## src/rtl/pipe_pkg.sv

```systemverilog
// Shared definitions for the generic pipeline-stage register.
package pipe_pkg;

    // Occupancy of a stage: EMPTY (bubble), ONE (output entry), TWO (output + skid entry).
    typedef enum logic [1:0] {
        ST_EMPTY = 2'd0,
        ST_ONE   = 2'd1,
        ST_TWO   = 2'd2
    } pipe_state_e;

    // MIPS sll $0,$0,0 encodes as all zeros.
    localparam logic [31:0] NOP_INSTR   = 32'h0000_0000;
    // Default bubble payload: {instruction, next_address}.
    localparam logic [63:0] NOP_PAYLOAD = {NOP_INSTR, 32'h0000_0000};

endpackage

```

## src/rtl/pipe_sat_counter.sv

```systemverilog
// Saturating up-counter with synchronous clear; holds at all-ones instead of wrapping.
module pipe_sat_counter
    import pipe_pkg::*;
#(
    parameter int unsigned CNT_W = 16
) (
    input  logic             clk,
    input  logic             clr,
    input  logic             inc,
    output logic [CNT_W-1:0] count
);

    logic [CNT_W-1:0] count_q;

    // Clear has priority; increment stops at the all-ones ceiling.
    always_ff @(posedge clk) begin
        if (clr) begin
            count_q <= '0;
        end else if (inc && (count_q != '1)) begin
            count_q <= count_q + CNT_W'(1);
        end
    end

    assign count = count_q;

endmodule

```

## src/rtl/pipe_stage_reg.sv

```systemverilog
// Generic pipeline-stage register with valid/ready handshake, hold, flush,
// optional 2-entry skid buffer and a saturating stall-cycle counter.
module pipe_stage_reg
    import pipe_pkg::*;
#(
    parameter int unsigned       DATA_W    = 64,
    parameter logic [DATA_W-1:0] NOP_VALUE = DATA_W'(NOP_PAYLOAD),
    parameter int unsigned       SKID      = 1,
    parameter int unsigned       CNT_W     = 16
) (
    input  logic              clk,
    input  logic              rst,
    input  logic              hold,
    input  logic              flush,
    input  logic              in_valid,
    output logic              in_ready,
    input  logic [DATA_W-1:0] in_data,
    output logic              out_valid,
    input  logic              out_ready,
    output logic [DATA_W-1:0] out_data,
    output logic [CNT_W-1:0]  stall_cnt
);

    pipe_state_e       state_q, state_d;
    logic [DATA_W-1:0] main_q, main_d;
    logic [DATA_W-1:0] skid_data;
    logic              acc_in, acc_out;

    assign out_valid = (state_q != ST_EMPTY);
    assign out_data  = main_q;
    // hold acts exactly like a forced out_ready=0.
    assign acc_out   = out_valid & out_ready & ~hold;
    assign acc_in    = in_valid & in_ready;

    if (SKID != 0) begin : g_skid
        logic [DATA_W-1:0] skid_q;
        logic              skid_valid;

        assign skid_valid = (state_q == ST_TWO);
        // Registered-only ready: no combinational path from out_ready to in_ready.
        assign in_ready   = ~skid_valid & ~flush & ~rst;
        assign skid_data  = skid_q;

        // Skid entry captures a new beat when the output entry is stuck.
        always_ff @(posedge clk) begin
            if (rst || flush) begin
                skid_q <= NOP_VALUE;
            end else if ((state_q == ST_ONE) && acc_in && !acc_out) begin
                skid_q <= in_data;
            end
        end
    end else begin : g_no_skid
        assign in_ready  = (~out_valid | acc_out) & ~flush & ~rst;
        assign skid_data = NOP_VALUE;
    end

    // Next-state and output-entry selection; flush overrides every transfer.
    always_comb begin
        state_d = state_q;
        main_d  = main_q;
        if (flush) begin
            state_d = ST_EMPTY;
            main_d  = NOP_VALUE;
        end else begin
            case (state_q)
                ST_EMPTY: begin
                    if (acc_in) begin
                        state_d = ST_ONE;
                        main_d  = in_data;
                    end
                end
                ST_ONE: begin
                    if (acc_in && acc_out) begin
                        main_d = in_data;
                    end else if (acc_in) begin
                        // Only reachable with a skid entry; the beat parks behind main.
                        state_d = ST_TWO;
                    end else if (acc_out) begin
                        state_d = ST_EMPTY;
                        main_d  = NOP_VALUE;
                    end
                end
                ST_TWO: begin
                    if (acc_out) begin
                        state_d = ST_ONE;
                        main_d  = skid_data;
                    end
                end
                default: begin
                    state_d = ST_EMPTY;
                    main_d  = NOP_VALUE;
                end
            endcase
        end
    end

    // State and output-entry registers; reset wins over flush.
    always_ff @(posedge clk) begin
        if (rst) begin
            state_q <= ST_EMPTY;
            main_q  <= NOP_VALUE;
        end else begin
            state_q <= state_d;
            main_q  <= main_d;
        end
    end

    pipe_sat_counter #(
        .CNT_W (CNT_W)
    ) u_stall_cnt (
        .clk   (clk),
        .clr   (rst),
        .inc   (out_valid & (~out_ready | hold) & ~flush),
        .count (stall_cnt)
    );

endmodule
```

## config.mk

```make
export PLATFORM = ihp-sg13g2
export DESIGN_NAME = pipe_stage_reg
export DESIGN_NICKNAME = d
export VERILOG_FILES = /design/src/rtl/pipe_pkg.sv /design/src/rtl/pipe_sat_counter.sv /design/src/rtl/pipe_stage_reg.sv
export SDC_FILE = /design/constraint.sdc
export NUM_CORES = 1
export LEC_CHECK = 0
export ABC_AREA = 1
export BUFFER_PORTS_ARGS = -buffer_cell sg13g2_buf_4
export CELL_PAD_IN_SITES_DETAIL_PLACEMENT = 0
export CELL_PAD_IN_SITES_GLOBAL_PLACEMENT = 2
export CORE_MARGIN = 25
export CORE_UTILIZATION = 30
export CTS_BUF_LIST = sg13g2_buf_8
export CTS_CLUSTER_DIAMETER = 120
export CTS_CLUSTER_SIZE = 8
export DETAILED_ROUTE_END_ITERATION = 8
export PLACE_DENSITY = 0.79
export SLEW_MARGIN = 5
export SYNTH_ARGS = -nofsm -noshare
export SYNTH_HDL_FRONTEND = slang
export SYNTH_SLANG_ARGS = --single-unit
```

## constraint.sdc

```tcl
create_clock -name clk -period 4.07 [get_ports clk]
set_input_delay 0.814 -clock clk [delete_from_list [all_inputs] [get_ports clk]]
set_output_delay 0.814 -clock clk [all_outputs]
set_load 0.03 [all_outputs]
```

==> summary.md, run 1 <==
| Metric | Value |
|---|---|
| Fin crit share | 53.1% |
| DP HPWL | 22100 um |
| Synth Register Bits | about 150 |
| Worst hold margin | roughly 0.29 ns |
| Crit path launch type | input port |
| Crit end category | flop |
| DRT iter0 DRCs | 220 |
| Clock Path Buffers | 3 |
| Ranking of synthesized cells by area | dfrbpq_1 59%, a21oi_1 11%, o21ai_1 9.7% |
| Row count | 52 |
| Cells on Worst Hold Path | 2 |
| PortBufs | approximately 150 |
| Required time of the critical path | 4.24 ns |
| Starting density of the core | 30.7% |
| Tapcells | 0 |
| Filler Cell Count | 2448 |
| Resized Gates After CTS | 0 |
| Hold path startpoint | g_skid.skid_q[24] |
| Max-slew headroom | 80.4% |
| R2r setup slk | about 2.1 ns |
| Post-Syn Area | 12100 um2 |
| Slowest cell on the critical path | buf_1 |
| Post-synth top area cell | dfrbpq_1 |
| Max Fclk | 0.463 GHz |
| Die height | 251 um |
| H-tree lvl count | 5 |
| CP bufs+invs | 6 |
| Most common cell in the netlist | dfrbpq_1 |
| Pwr Density | 211 nW/um2 |
| Die Span X | 251 um |
| Run status | complete, but fails checks |
| Global route total overflow | 0 |
| Final #Nets | 1150 |
| Core area | 39200 um2 |
| R2R cell count | 12 |
| Clock sink count | 146 |
| Post-CTS Hold Buffers | 0 |
| Post-synthesis sequential area ratio | 59.3% |
| Post-Syn Instances | slightly above 700 |
| Ys flop type | dfrbpq_1 |
| RR Endpoint | u_stall_cnt.count[3] |
| Crit-path cells | buf_4 > nor2_1 > inv_1 > nor2_1 > nand2_1 > inv_1 > nand4_1 > nand2_1 > buf_1 > buf_1 > buf_1 > a22oi_1 > a21oi_1 |
| Vias in the first global route | 6243 |
| CP dominant cell by count | buf_1 |
| Routed WL | 27800 um |
| CTS tree | built |
| Min Clock Period, post-route | 2.16 ns |
| Max-fanout violation count | 1 |
| Global-route wire length before repair | 42100 um |
| I/O pin count | 152 |
| Area share of the largest cell type after synthesis | 59.3% |
| Total track usage | 5.92% |
| CTS buffer count | 49 |
| Die area | 62800 um2 |
| Pleak | 1500 nW |
| Hold Path End | g_skid.skid_q[24] |
| Total number of vias | 5802 |
| Worst R2R Start | u_stall_cnt.count[0] |
| Synth cell count leaders | 146 x dfrbpq_1, 140 x a21oi_1, 129 x o21ai_1 |
| Clk Latency, worst-skew pair | 0.30 ns |
| Metal2 Routed Length | 15700 um |
| Metal4 wire len | 117 um |
| Max incr delay on CP | 0.22 ns |
| RSZ-0062 raised after global routing | no |
| Critical path class | input port to flop |
| Violated checks | max-fanout violations |
| Final slew viol count | 0 |
| Largest net degree at the start of global routing | 17 |
| Initial antenna violation count | 0 |
| Final setup violation count | 0 |
| Ratio of cells with drive above 1 in the final layout | 20.3% |
| Hold Crit Class | flop to flop |
| Worst-Margin Slew | 0.492 ns |
| WL Metal3 | 11900 um |
| Drt wl/cell | roughly 25 um |
| Post-synth cell types | 23 |
| ANT nets after route | 0 |
| Peak supply drop | 0.00503 V |
| Vias per cell | 5.31 |
| Syn Area/Cell | 17.1 um2 |
| Area Growth Syn to Fin | 38.1% |
| Fin Clk Skew | 0.00334 ns |
| Setup TNS | 0 ns |
| Antenna diode instance count | 0 |
| Clock slew at reported path FFs | approximately 0.02 ns |
| Worst-path maximum fanout | 8 |
| Final hold violations | 0 |
| WP data arrival | between 2 and 2.5 ns |
| DR DRC count | 0 |
| Warnings, synthesis | 1 |
| RePlAce Congestion | 0.515 |
| Setup Fix Bufs, Post-CTS | 0 |
| Root Buffer | buf_8 |
| CP top delay family | buffers and inverters |
| First-pass DRT Iterations | 4 |
| # Max-Cap Violations | 0 |
cell families (layout without fill, tap and decap cells):
group | Yosys count | count (layout) | share of synthesized area (%)
and+or+nand+nor | 70 | 70 | 5.22
xor gates and xnor gates | 5 | 5 | 0.602
buffers and inverters | 143 | 386 | 8.12
other | 1 | 146 | 0.0602
AOI/OAI and AO/OA | 339 | 339 | 26.7
DFF | 146 | 146 | 59.3
sequential cells by signal, summed over array words and instances (netlist names):
register           cells
u_stall_cnt.count     16
g_skid.skid_q         64
state_q                2
out_data              64
final cells by class:
class	instances	area [um2]	share of cell area (%)
flip-flops and latches	146	7150	42.9
multi-input cells	414	3930	23.6
repair buffers	240	2840	17.1
clock buffers	49	1160	6.94
tie cells	146	1060	6.36
inverters	83	452	2.71
clock inverters	14	76.2	0.457
layer usage:
layer   track usage, %  part of all wire (%)  vias to the layer above
Metal4               0                  0.42                        2
Metal5               0                 0.043                        -
Metal3            9.47                    43                       26
Metal1               -                     -                     3191
Metal2            14.7                    57                     2583
cell usage in the layout, fill, tap and decap left out, drive strengths merged:
cell type | netlist | final
buf | 60 | 289
dfrbpq | 146 | 146
tiehi | 1 | 146
a21oi | 146 | 146
o21ai | 129 | 129
inv | 83 | 97
a22oi | 64 | 64
nand2 | 25 | 25
nor2 | 14 | 14
nand3 | 12 | 12
nor3 | 9 | 9
xnor2 | 5 | 5
nand2b | 4 | 4
nor2b | 3 | 3
nand4 | 2 | 2
and2 | 1 | 1
worst max path at each step:
| stage | start | to | cells past startpoint |
|---|---|---|---|
| final | rst | out_data[41] | 13 |
| after global routing | rst | out_data[45] | 13 |
| after detailed placement | rst | out_data[41] | 13 |
| after CTS | rst | out_data[41] | 13 |
| after global placement | rst | out_data[44] | 13 |
| after floorplan | rst | out_data[10] | 12 |
power by group:
part	total, mW	switching, mW	internal, mW
sequential	1.98	0.00791	1.97
clock	1.36	0.464	0.890
combinational	0.184	0.109	0.0750
worst reg2reg max path: cells and delay by family, from the launching register on:
family	cells	stage delay, ns
simple gates	10	1.26
buf+inv	2	0.37
flops	1	0.24
through the flow:
step / util, % / power, mW / cells / setup slack, ns / cell area, um2
after floorplan: - / 2.08 / 849 / 1.96 / 13100
after global placement: 39.3 / 2.18 / 1029 / 1.62 / 15400
after detailed placement: 39.3 / 2.18 / 1029 / 1.55 / 15400
after CTS: 42.5 / 3.54 / 1092 / 1.87 / 16700
after global routing: 42.5 / 3.64 / 1092 / 1.68 / 16700
final: 42.5 / 3.52 / 1092 / 1.91 / 16700
Power figures use the tool's default switching activity.
==> inputs of run 2 (changes only) <==
--- a/config.mk
+++ b/config.mk
@@ -15,7 +15,7 @@
 export CTS_CLUSTER_DIAMETER = 120
 export CTS_CLUSTER_SIZE = 8
 export DETAILED_ROUTE_END_ITERATION = 8
-export PLACE_DENSITY = 0.79
+export PLACE_DENSITY = 0.81
 export SLEW_MARGIN = 5
 export SYNTH_ARGS = -nofsm -noshare
 export SYNTH_HDL_FRONTEND = slang
==> constraint.sdc (replaced) <==
create_clock -name clk -period 1.75 [get_ports clk]
set_input_delay 0.35 -clock clk [delete_from_list [all_inputs] [get_ports clk]]
set_output_delay 0.35 -clock clk [all_outputs]
set_load 0.03 [all_outputs]
==> run 2 against run 1 <==
The run still ends with max-fanout violations unresolved; worst setup slack got worse by 1.8 ns; largest cell class unchanged; global-route usage rose by 0.11 points; sequential share of layout area fell by 0.92 points; clock skew rose by 0.0014 ns; register-to-register slack got worse by 2.0 ns; hold slack got worse by 0.028 ns; clock power rose by 130%.
==> summary.md, run 2 (same netlist as run 1, synthesis figures left out) <==
| Metric | Value |
|---|---|
| Run status | complete, but fails checks |
| Violated checks | max-fanout violations |
| RePlAce Congestion | 0.517 (+0.37%) |
| Hold Path End | g_skid.skid_q[24] |
| Max incr delay on CP | 0.18 ns (-0.04 ns) |
| Total number of vias | 6008 (+3.6%) |
| First-pass DRT Iterations | 4 (unchanged) |
| Final setup violation count | 0 (unchanged) |
| DP HPWL | 22100 um (+0.30%) |
| Largest net degree at the start of global routing | 17 (unchanged) |
| Die height | 251 um (unchanged) |
| Fin crit share | 92.2% |
| Routed WL | 28400 um (+2.4%) |
| RR Endpoint | u_stall_cnt.count[12] |
| Clock Path Buffers | 3 (unchanged) |
| Area Growth Syn to Fin | 41.2% |
| Final #Nets | 1182 (+2.8%) |
| Total track usage | 6.03% (+0.11 points) |
| Max Fclk | between 0.6 and 0.7 GHz |
| R2r setup slk | 0.14 ns (-1.95 ns) |
| I/O pin count | 152 (unchanged) |
| Placement Setup Slack | 0.00415 ns (-1.55 ns) |
| Most used routing layer | Metal2 |
| Final slew viol count | 0 (unchanged) |
| Setup TNS | 0 ns (unchanged) |
| Die Span X | 251 um (unchanged) |
| CTS tree | built |
| WP data arrival | 1.78 ns (-0.55 ns) |
| Fin area | 17000 um2 (+2.3%) |
| Row count | 52 (unchanged) |
| Antenna diode instance count | 0 (unchanged) |
| Pleak | 1490 nW (-0.84%) |
| Vias in the first global route | 6270 (+0.43%) |
| Metal3 usage | 9.33% (-0.14 points) |
| Crit-path cells | nand2_2 > nor3_2 > nand4_1 > nor3_2 > nand3_1 > nor3_2 > nand3_1 > buf_1 > nand2_2 > nand2_2 > a21oi_2 |
| Starting density of the core | 30.7% (unchanged) |
| Metal4 track demand over resource | 0% (unchanged) |
| Pwr Density | 483 nW/um2 (+130%) |
| Worst-path maximum fanout | 6 (-2) |
| Tapcells | 0 (unchanged) |
| Root Buffer | buf_8 |
| Global route total overflow | 0 (unchanged) |
| Global-route wire length before repair | 43100 um (+2.4%) |
| Post-CTS Hold Buffers | 0 (unchanged) |
| Tot Pwr | 8.24 mW (+130%) |
| H-tree lvl count | 5 (unchanged) |
| Commonest non-fill, non-tap cell in the layout | buf_4 |
| Slowest cell on the critical path | dfrbpq_2 |
| Ratio of cells with drive above 1 in the final layout | 21.5% (+1.2 points) |
| Clock sink count | 146 (unchanged) |
| Filler Cell Count | 2417 (-1.3%) |
| Worst-Margin Slew | 0.250 ns (-0.242 ns) |
| PortBufs | 151 (unchanged) |
| Clk Latency, worst-skew pair | 0.30 ns (about the same) |
| Vias per cell | 5.35 (+0.60%) |
| Crit end category | flop |
| Die area | 62800 um2 (unchanged) |
| Min Clock Period, post-route | 1.61 ns |
| Max-fanout violation count | 1 (unchanged) |
| Final Non-Filler Cells | 1124 (+2.9%) |
| Grt Metal2 use | 15.4% (+0.66 points) |
| Hold path startpoint | in_data[24] |
| Core area | 39200 um2 (unchanged) |
| Worst R2R Start | u_stall_cnt.count[0] |
| Max-slew headroom | 90.0% (+9.6 points) |
| Fin Clk Skew | 0.00478 ns (+0.00144 ns) |
| Hold Crit Class | input port to flop |
| Drt wl/cell | 25.3 um (-0.55%) |
| R2R cell count | 11 (-1) |
| CTS buffer count | 49 (unchanged) |
| # Max-Cap Violations | 0 (unchanged) |
| PnR worst setup slack | 0.137 ns (-1.77 ns) |
| Cells on Worst Hold Path | 3 (+1) |
| Crit path launch | u_stall_cnt.count[0] |
| Inst Count DP | 1055 (+2.5%) |
| DR DRC count | 0 (unchanged) |
| ANT nets after route | 0 (unchanged) |
| Initial antenna violation count | 0 (unchanged) |
| Critical path class | flop to flop |
| Required time of the critical path | 1.92 ns (-2.32 ns) |
| Cell Area, Placed | 15700 um2 (+2.0%) |
| Commonest non-fill, non-tap cells in the layout | 154 x buf_4, 146 x tiehi, 144 x dfrbpq_1 |
| Peak supply drop | 0.00862 V (+71%) |
| RSZ-0062 raised after global routing | yes |
| DRT iter0 DRCs | 237 (+7.7%) |
| Final hold violations | 0 (unchanged) |
| Crit path launch type | flop |
| Clock slew at reported path FFs | 0.03 ns (about the same) |
-- run 2: area by class of cell --
type	count	area (um2)	share of cell area, %
Multi-Input combinational cell	414	3930	23.1
Clock buffer	49	1160	6.78
Inverter	83	452	2.65
Tie cell	146	1060	6.22
Sequential cell	146	7160	42.0
Clock inverter	14	76.2	0.447
Timing Repair Buffer	272	3210	18.8
-- run 2: per-stage QoR --
stage          hold slack, ns  utilization [%]
6_report                0.257             43.4
2_1_floorplan           0.267                -
3_3_place_gp            0.276             40.1
5_1_grt                 0.216             43.4
4_1_cts                 0.229             43.3
3_5_place_dp            0.279             40.1
-- run 2: layer usage --
layer | vias to the layer above | wire (um)
Metal2 | 2688 | 15600
Metal5 | - | 0
Metal1 | 3250 | -
Metal4 | 0 | 680
Metal3 | 70 | 12100
-- run 2: worst max path at each step --
stage	to	slack, ns
global route	u_stall_cnt.count[9]	-0.03
finish	u_stall_cnt.count[12]	0.14
CTS	u_stall_cnt.count[4]	0.10
detailed placement	g_skid.skid_q[3]	0.004
floorplan	out_data[10]	0.10
global placement	g_skid.skid_q[53]	-0.01
-- run 2: report_power, final --
part / total, mW / switching, mW / internal, mW
sequential: 4.60 / 0.0187 / 4.58
clock: 3.19 / 1.12 / 2.07
combinational: 0.448 / 0.256 / 0.192
total: 8.24 / 1.39 / 6.85
-- run 2: worst max-delay path: cells and delay by family (launching register included) --
| kind | cells | cell delay [ns] |
|---|---|---|
| AND/OR/NAND/NOR | 9 | 1.14 |
| buffers and inverters | 1 | 0.12 |
| AO/OA/AOI/OAI | 1 | 0.06 |
| flip-flops | 1 | 0.18 |
-- run 2: what timing repair did --
action / in CTS / in global routing
endpoints found under the setup margin: 0 / 13
setup buffers: 0 / 7
gates resized for setup: 0 / 5
==> inputs of run 3 (changes only) <==
--- a/config.mk
+++ b/config.mk
@@ -10,12 +10,12 @@
 export CELL_PAD_IN_SITES_DETAIL_PLACEMENT = 0
 export CELL_PAD_IN_SITES_GLOBAL_PLACEMENT = 2
 export CORE_MARGIN = 25
-export CORE_UTILIZATION = 30
+export CORE_UTILIZATION = 33
 export CTS_BUF_LIST = sg13g2_buf_8
 export CTS_CLUSTER_DIAMETER = 120
 export CTS_CLUSTER_SIZE = 8
 export DETAILED_ROUTE_END_ITERATION = 8
-export PLACE_DENSITY = 0.81
+export PLACE_DENSITY = 0.88
 export SLEW_MARGIN = 5
 export SYNTH_ARGS = -nofsm -noshare
 export SYNTH_HDL_FRONTEND = slang
==> run 3 against run 2 <==
Critical path type unchanged; first-iteration DRC count is 14% higher; global-route usage is 0.16 points higher; hold slack better by 0.0026 ns; sequential cell count stayed put; core utilization is 4.0 points higher; cell count is 0.18% lower; the run still ends with max-fanout violations unresolved.
==> summary.md, run 3 (same netlist as run 1, synthesis figures left out) <==
| Metric | Value |
|---|---|
| I/O pin count | 152 (unchanged) |
| Clock sink count | 146 (unchanged) |
| Starting density of the core | 33.5% (+2.8 points) |
| Worst-path maximum fanout | 7 (+1) |
| Final #Nets | 1180 (-0.17%) |
| Global-route wire length before repair | 41500 um (-3.8%) |
| Max-slew headroom | 90.3% (+0.21 points) |
| Register area | 7160 um2 (about the same) |
| Global route total overflow | 0 (unchanged) |
| Fin Clk Skew | 0.00536 ns (+0.000582 ns) |
| Clk Latency, worst-skew pair | 0.30 ns (about the same) |
| Antenna diode instance count | 0 (unchanged) |
| Die Span X | 241 um (-3.7%) |
| Crit path launch type | flop |
| Total number of vias | 5947 (-1.0%) |
| Die area | 58200 um2 (-7.3%) |
| Placement Setup Slack | -0.107 ns (-0.111 ns) |
| P_sw | 1.32 mW (-4.8%) |
| Die height | 241 um (-3.7%) |
| Clock Path Buffers | 3 (unchanged) |
| Pwr Density | 478 nW/um2 (-1.1%) |
| Required time of the critical path | 1.92 ns (about the same) |
| Min Clock Period, post-route | 1.72 ns (+0.104 ns) |
| RSZ-0062 raised after global routing | yes |
| Run status | complete, but fails checks |
| Peak supply drop | 0.00551 V (-36%) |
| # Max-Cap Violations | 0 (unchanged) |
| Total track usage | 6.19% (+0.16 points) |
| Row count | 50 (-3.8%) |
| Clock share of power | 38.2% (-0.5 points) |
| Switching part of the total | 16.2% (-0.68 points) |
| Largest net degree at the start of global routing | 17 (unchanged) |
| Area Growth Syn to Fin | 41.6% |
| Setup TNS | 0 ns (unchanged) |
| Vias per cell | 5.30 (-0.84%) |
| Max Fclk | 0.582 GHz (-6.0%) |
| Violated checks | max-fanout violations |
| Fin crit share | 98.1% (+5.9 points) |
| Critical path class | flop to flop |
| Hold Crit Class | input port to flop |
| Final slew viol count | 0 (unchanged) |
| CTS tree | built |
| Post-CTS Hold Buffers | 0 (unchanged) |
| CTS buffer count | 49 (unchanged) |
| Commonest non-fill, non-tap cells in the layout | 159 x buf_4, 146 x tiehi, 143 x dfrbpq_1 |
| Final hold violations | 0 (unchanged) |
| Filler Cell Count | 2161 (-11%) |
| RePlAce Congestion | 0.517 (about the same) |
| ANT nets after route | 0 (unchanged) |
| First-pass DRT Iterations | 4 (unchanged) |
| Comb pwr share | 5.4% (about the same) |
| Max-fanout violation count | 1 (unchanged) |
| Crit end category | flop |
| H-tree lvl count | 5 (unchanged) |
| Tapcells | 0 (unchanged) |
| WP data arrival | 1.89 ns (+0.11 ns) |
| DRT iter0 DRCs | 269 (+14%) |
| Worst-Margin Slew | 0.244 ns (-0.00533 ns) |
| Root Buffer | buf_8 |
| DR DRC count | 0 (unchanged) |
| Commonest non-fill, non-tap cell in the layout | buf_4 |
| Clock slew at reported path FFs | 0.03 ns (about the same) |
| Area of the multi-input gates | 3950 um2 (+0.42%) |
| Ratio of cells with drive above 1 in the final layout | 22.5% (+1.0 points) |
| Final setup violation count | 0 (unchanged) |
| Routed WL | 27100 um (-4.7%) |
| PortBufs | 151 (unchanged) |
| Core area | 36000 um2 (-8.2%) |
| PnR worst setup slack | 0.0332 ns (-0.104 ns) |
| Drt wl/cell | 24.2 um (-4.5%) |
| DP HPWL | 21600 um (-2.6%) |
| P_int | 6.84 mW (about the same) |
| Initial antenna violation count | 0 (unchanged) |
| Pleak | 1280 nW (-14%) |
| Register share of total power | 56.4% (+0.5 points) |
| Vias in the first global route | 6196 (-1.2%) |
run 3: cell count changes in the layout (fill, tap and decap cells not counted):
cell / previous run / this run
dfrbpq_1: 144 / 143
buf_2: 10 / 11
a21oi_1: 139 / 138
buf_1: 102 / 94
nand2_2: 9 / 11
dfrbpq_2: 2 / 3
nand2_1: 16 / 14
nor2_2: 2 / 3
nor2_1: 12 / 11
a21oi_2: 7 / 8
buf_4: 154 / 159
run 3: metal layers:
| metal | GRT usage (%) | vias to the layer above | routed length, um | share of wire (%) |
|---|---|---|---|---|
| Metal3 | 9.39 | 38 | 11200 | 41 |
| Metal2 | 16.1 | 2659 | 15600 | 58 |
| Metal4 | 0 | 0 | 309 | 1.1 |
| Metal5 | 0 | - | 0 | 0 |
| Metal1 | - | 3250 | - | - |
run 3: metrics by stage:
stage / hold WS, ns / area, um2 / std cells / util (%) / power (mW)
5_1_grt: 0.226 / 17100 / 1122 / 47.4 / 8.44
2_1_floorplan: 0.267 / 13100 / 849 / - / 4.85
3_3_place_gp: 0.276 / 15700 / 1044 / 43.6 / 5.08
4_1_cts: 0.237 / 16900 / 1108 / 47.0 / 8.23
3_5_place_dp: 0.279 / 15700 / 1045 / 43.6 / 5.08
6_report: 0.260 / 17100 / 1122 / 47.4 / 8.17
run 3: worst paths after layout:
path / slack, ns / from / cells past startpoint / end
worst max-delay path: 0.03 / u_stall_cnt.count[0] / 12 / u_stall_cnt.count[10]
worst min-delay path: 0.26 / in_data[9] / 3 / g_skid.skid_q[9]
worst max register to register: 0.03 / u_stall_cnt.count[0] / 12 / u_stall_cnt.count[10]
worst min register to register: 0.28 / g_skid.skid_q[25] / 2 / g_skid.skid_q[25]
run 3: power groups by stage:
stage / Combinational (mW) / Clock [mW] / Sequential, mW
after detailed placement: 0.438 / 0 / 4.64
after CTS: 0.439 / 3.18 / 4.60
final: 0.441 / 3.12 / 4.60
after global placement: 0.435 / 0 / 4.64
after floorplan: 0.172 / 0 / 4.67
after global routing: 0.488 / 3.35 / 4.60
run 3: critical path, stage by stage, from the launching register on:
cell and delay (ns):
dfrbpq_2 0.21, nand2_2 0.08, nor3_2 0.13, nand4_1 0.19
nor3_2 0.16, nand3_1 0.17, nor3_2 0.13, nand3_1 0.10
buf_4 0.11, buf_1 0.08, nand2_2 0.09, nand2_2 0.07
a21oi_2 0.06
run 3: final cells by class:
type,count,area share (%)
flip-flops and latches,146,41.9
multi-input cells,414,23.1
repair buffers,270,18.9
clock buffers,49,6.77
tie cells,146,6.20
inverters,83,2.64
clock inverters,14,0.446
run 3: repair_timing:
action | 4_1_cts | 5_1_grt
endpoints found under the setup margin | 0 | 18
gates resized for setup | 0 | 11
setup buffers | 0 | 15
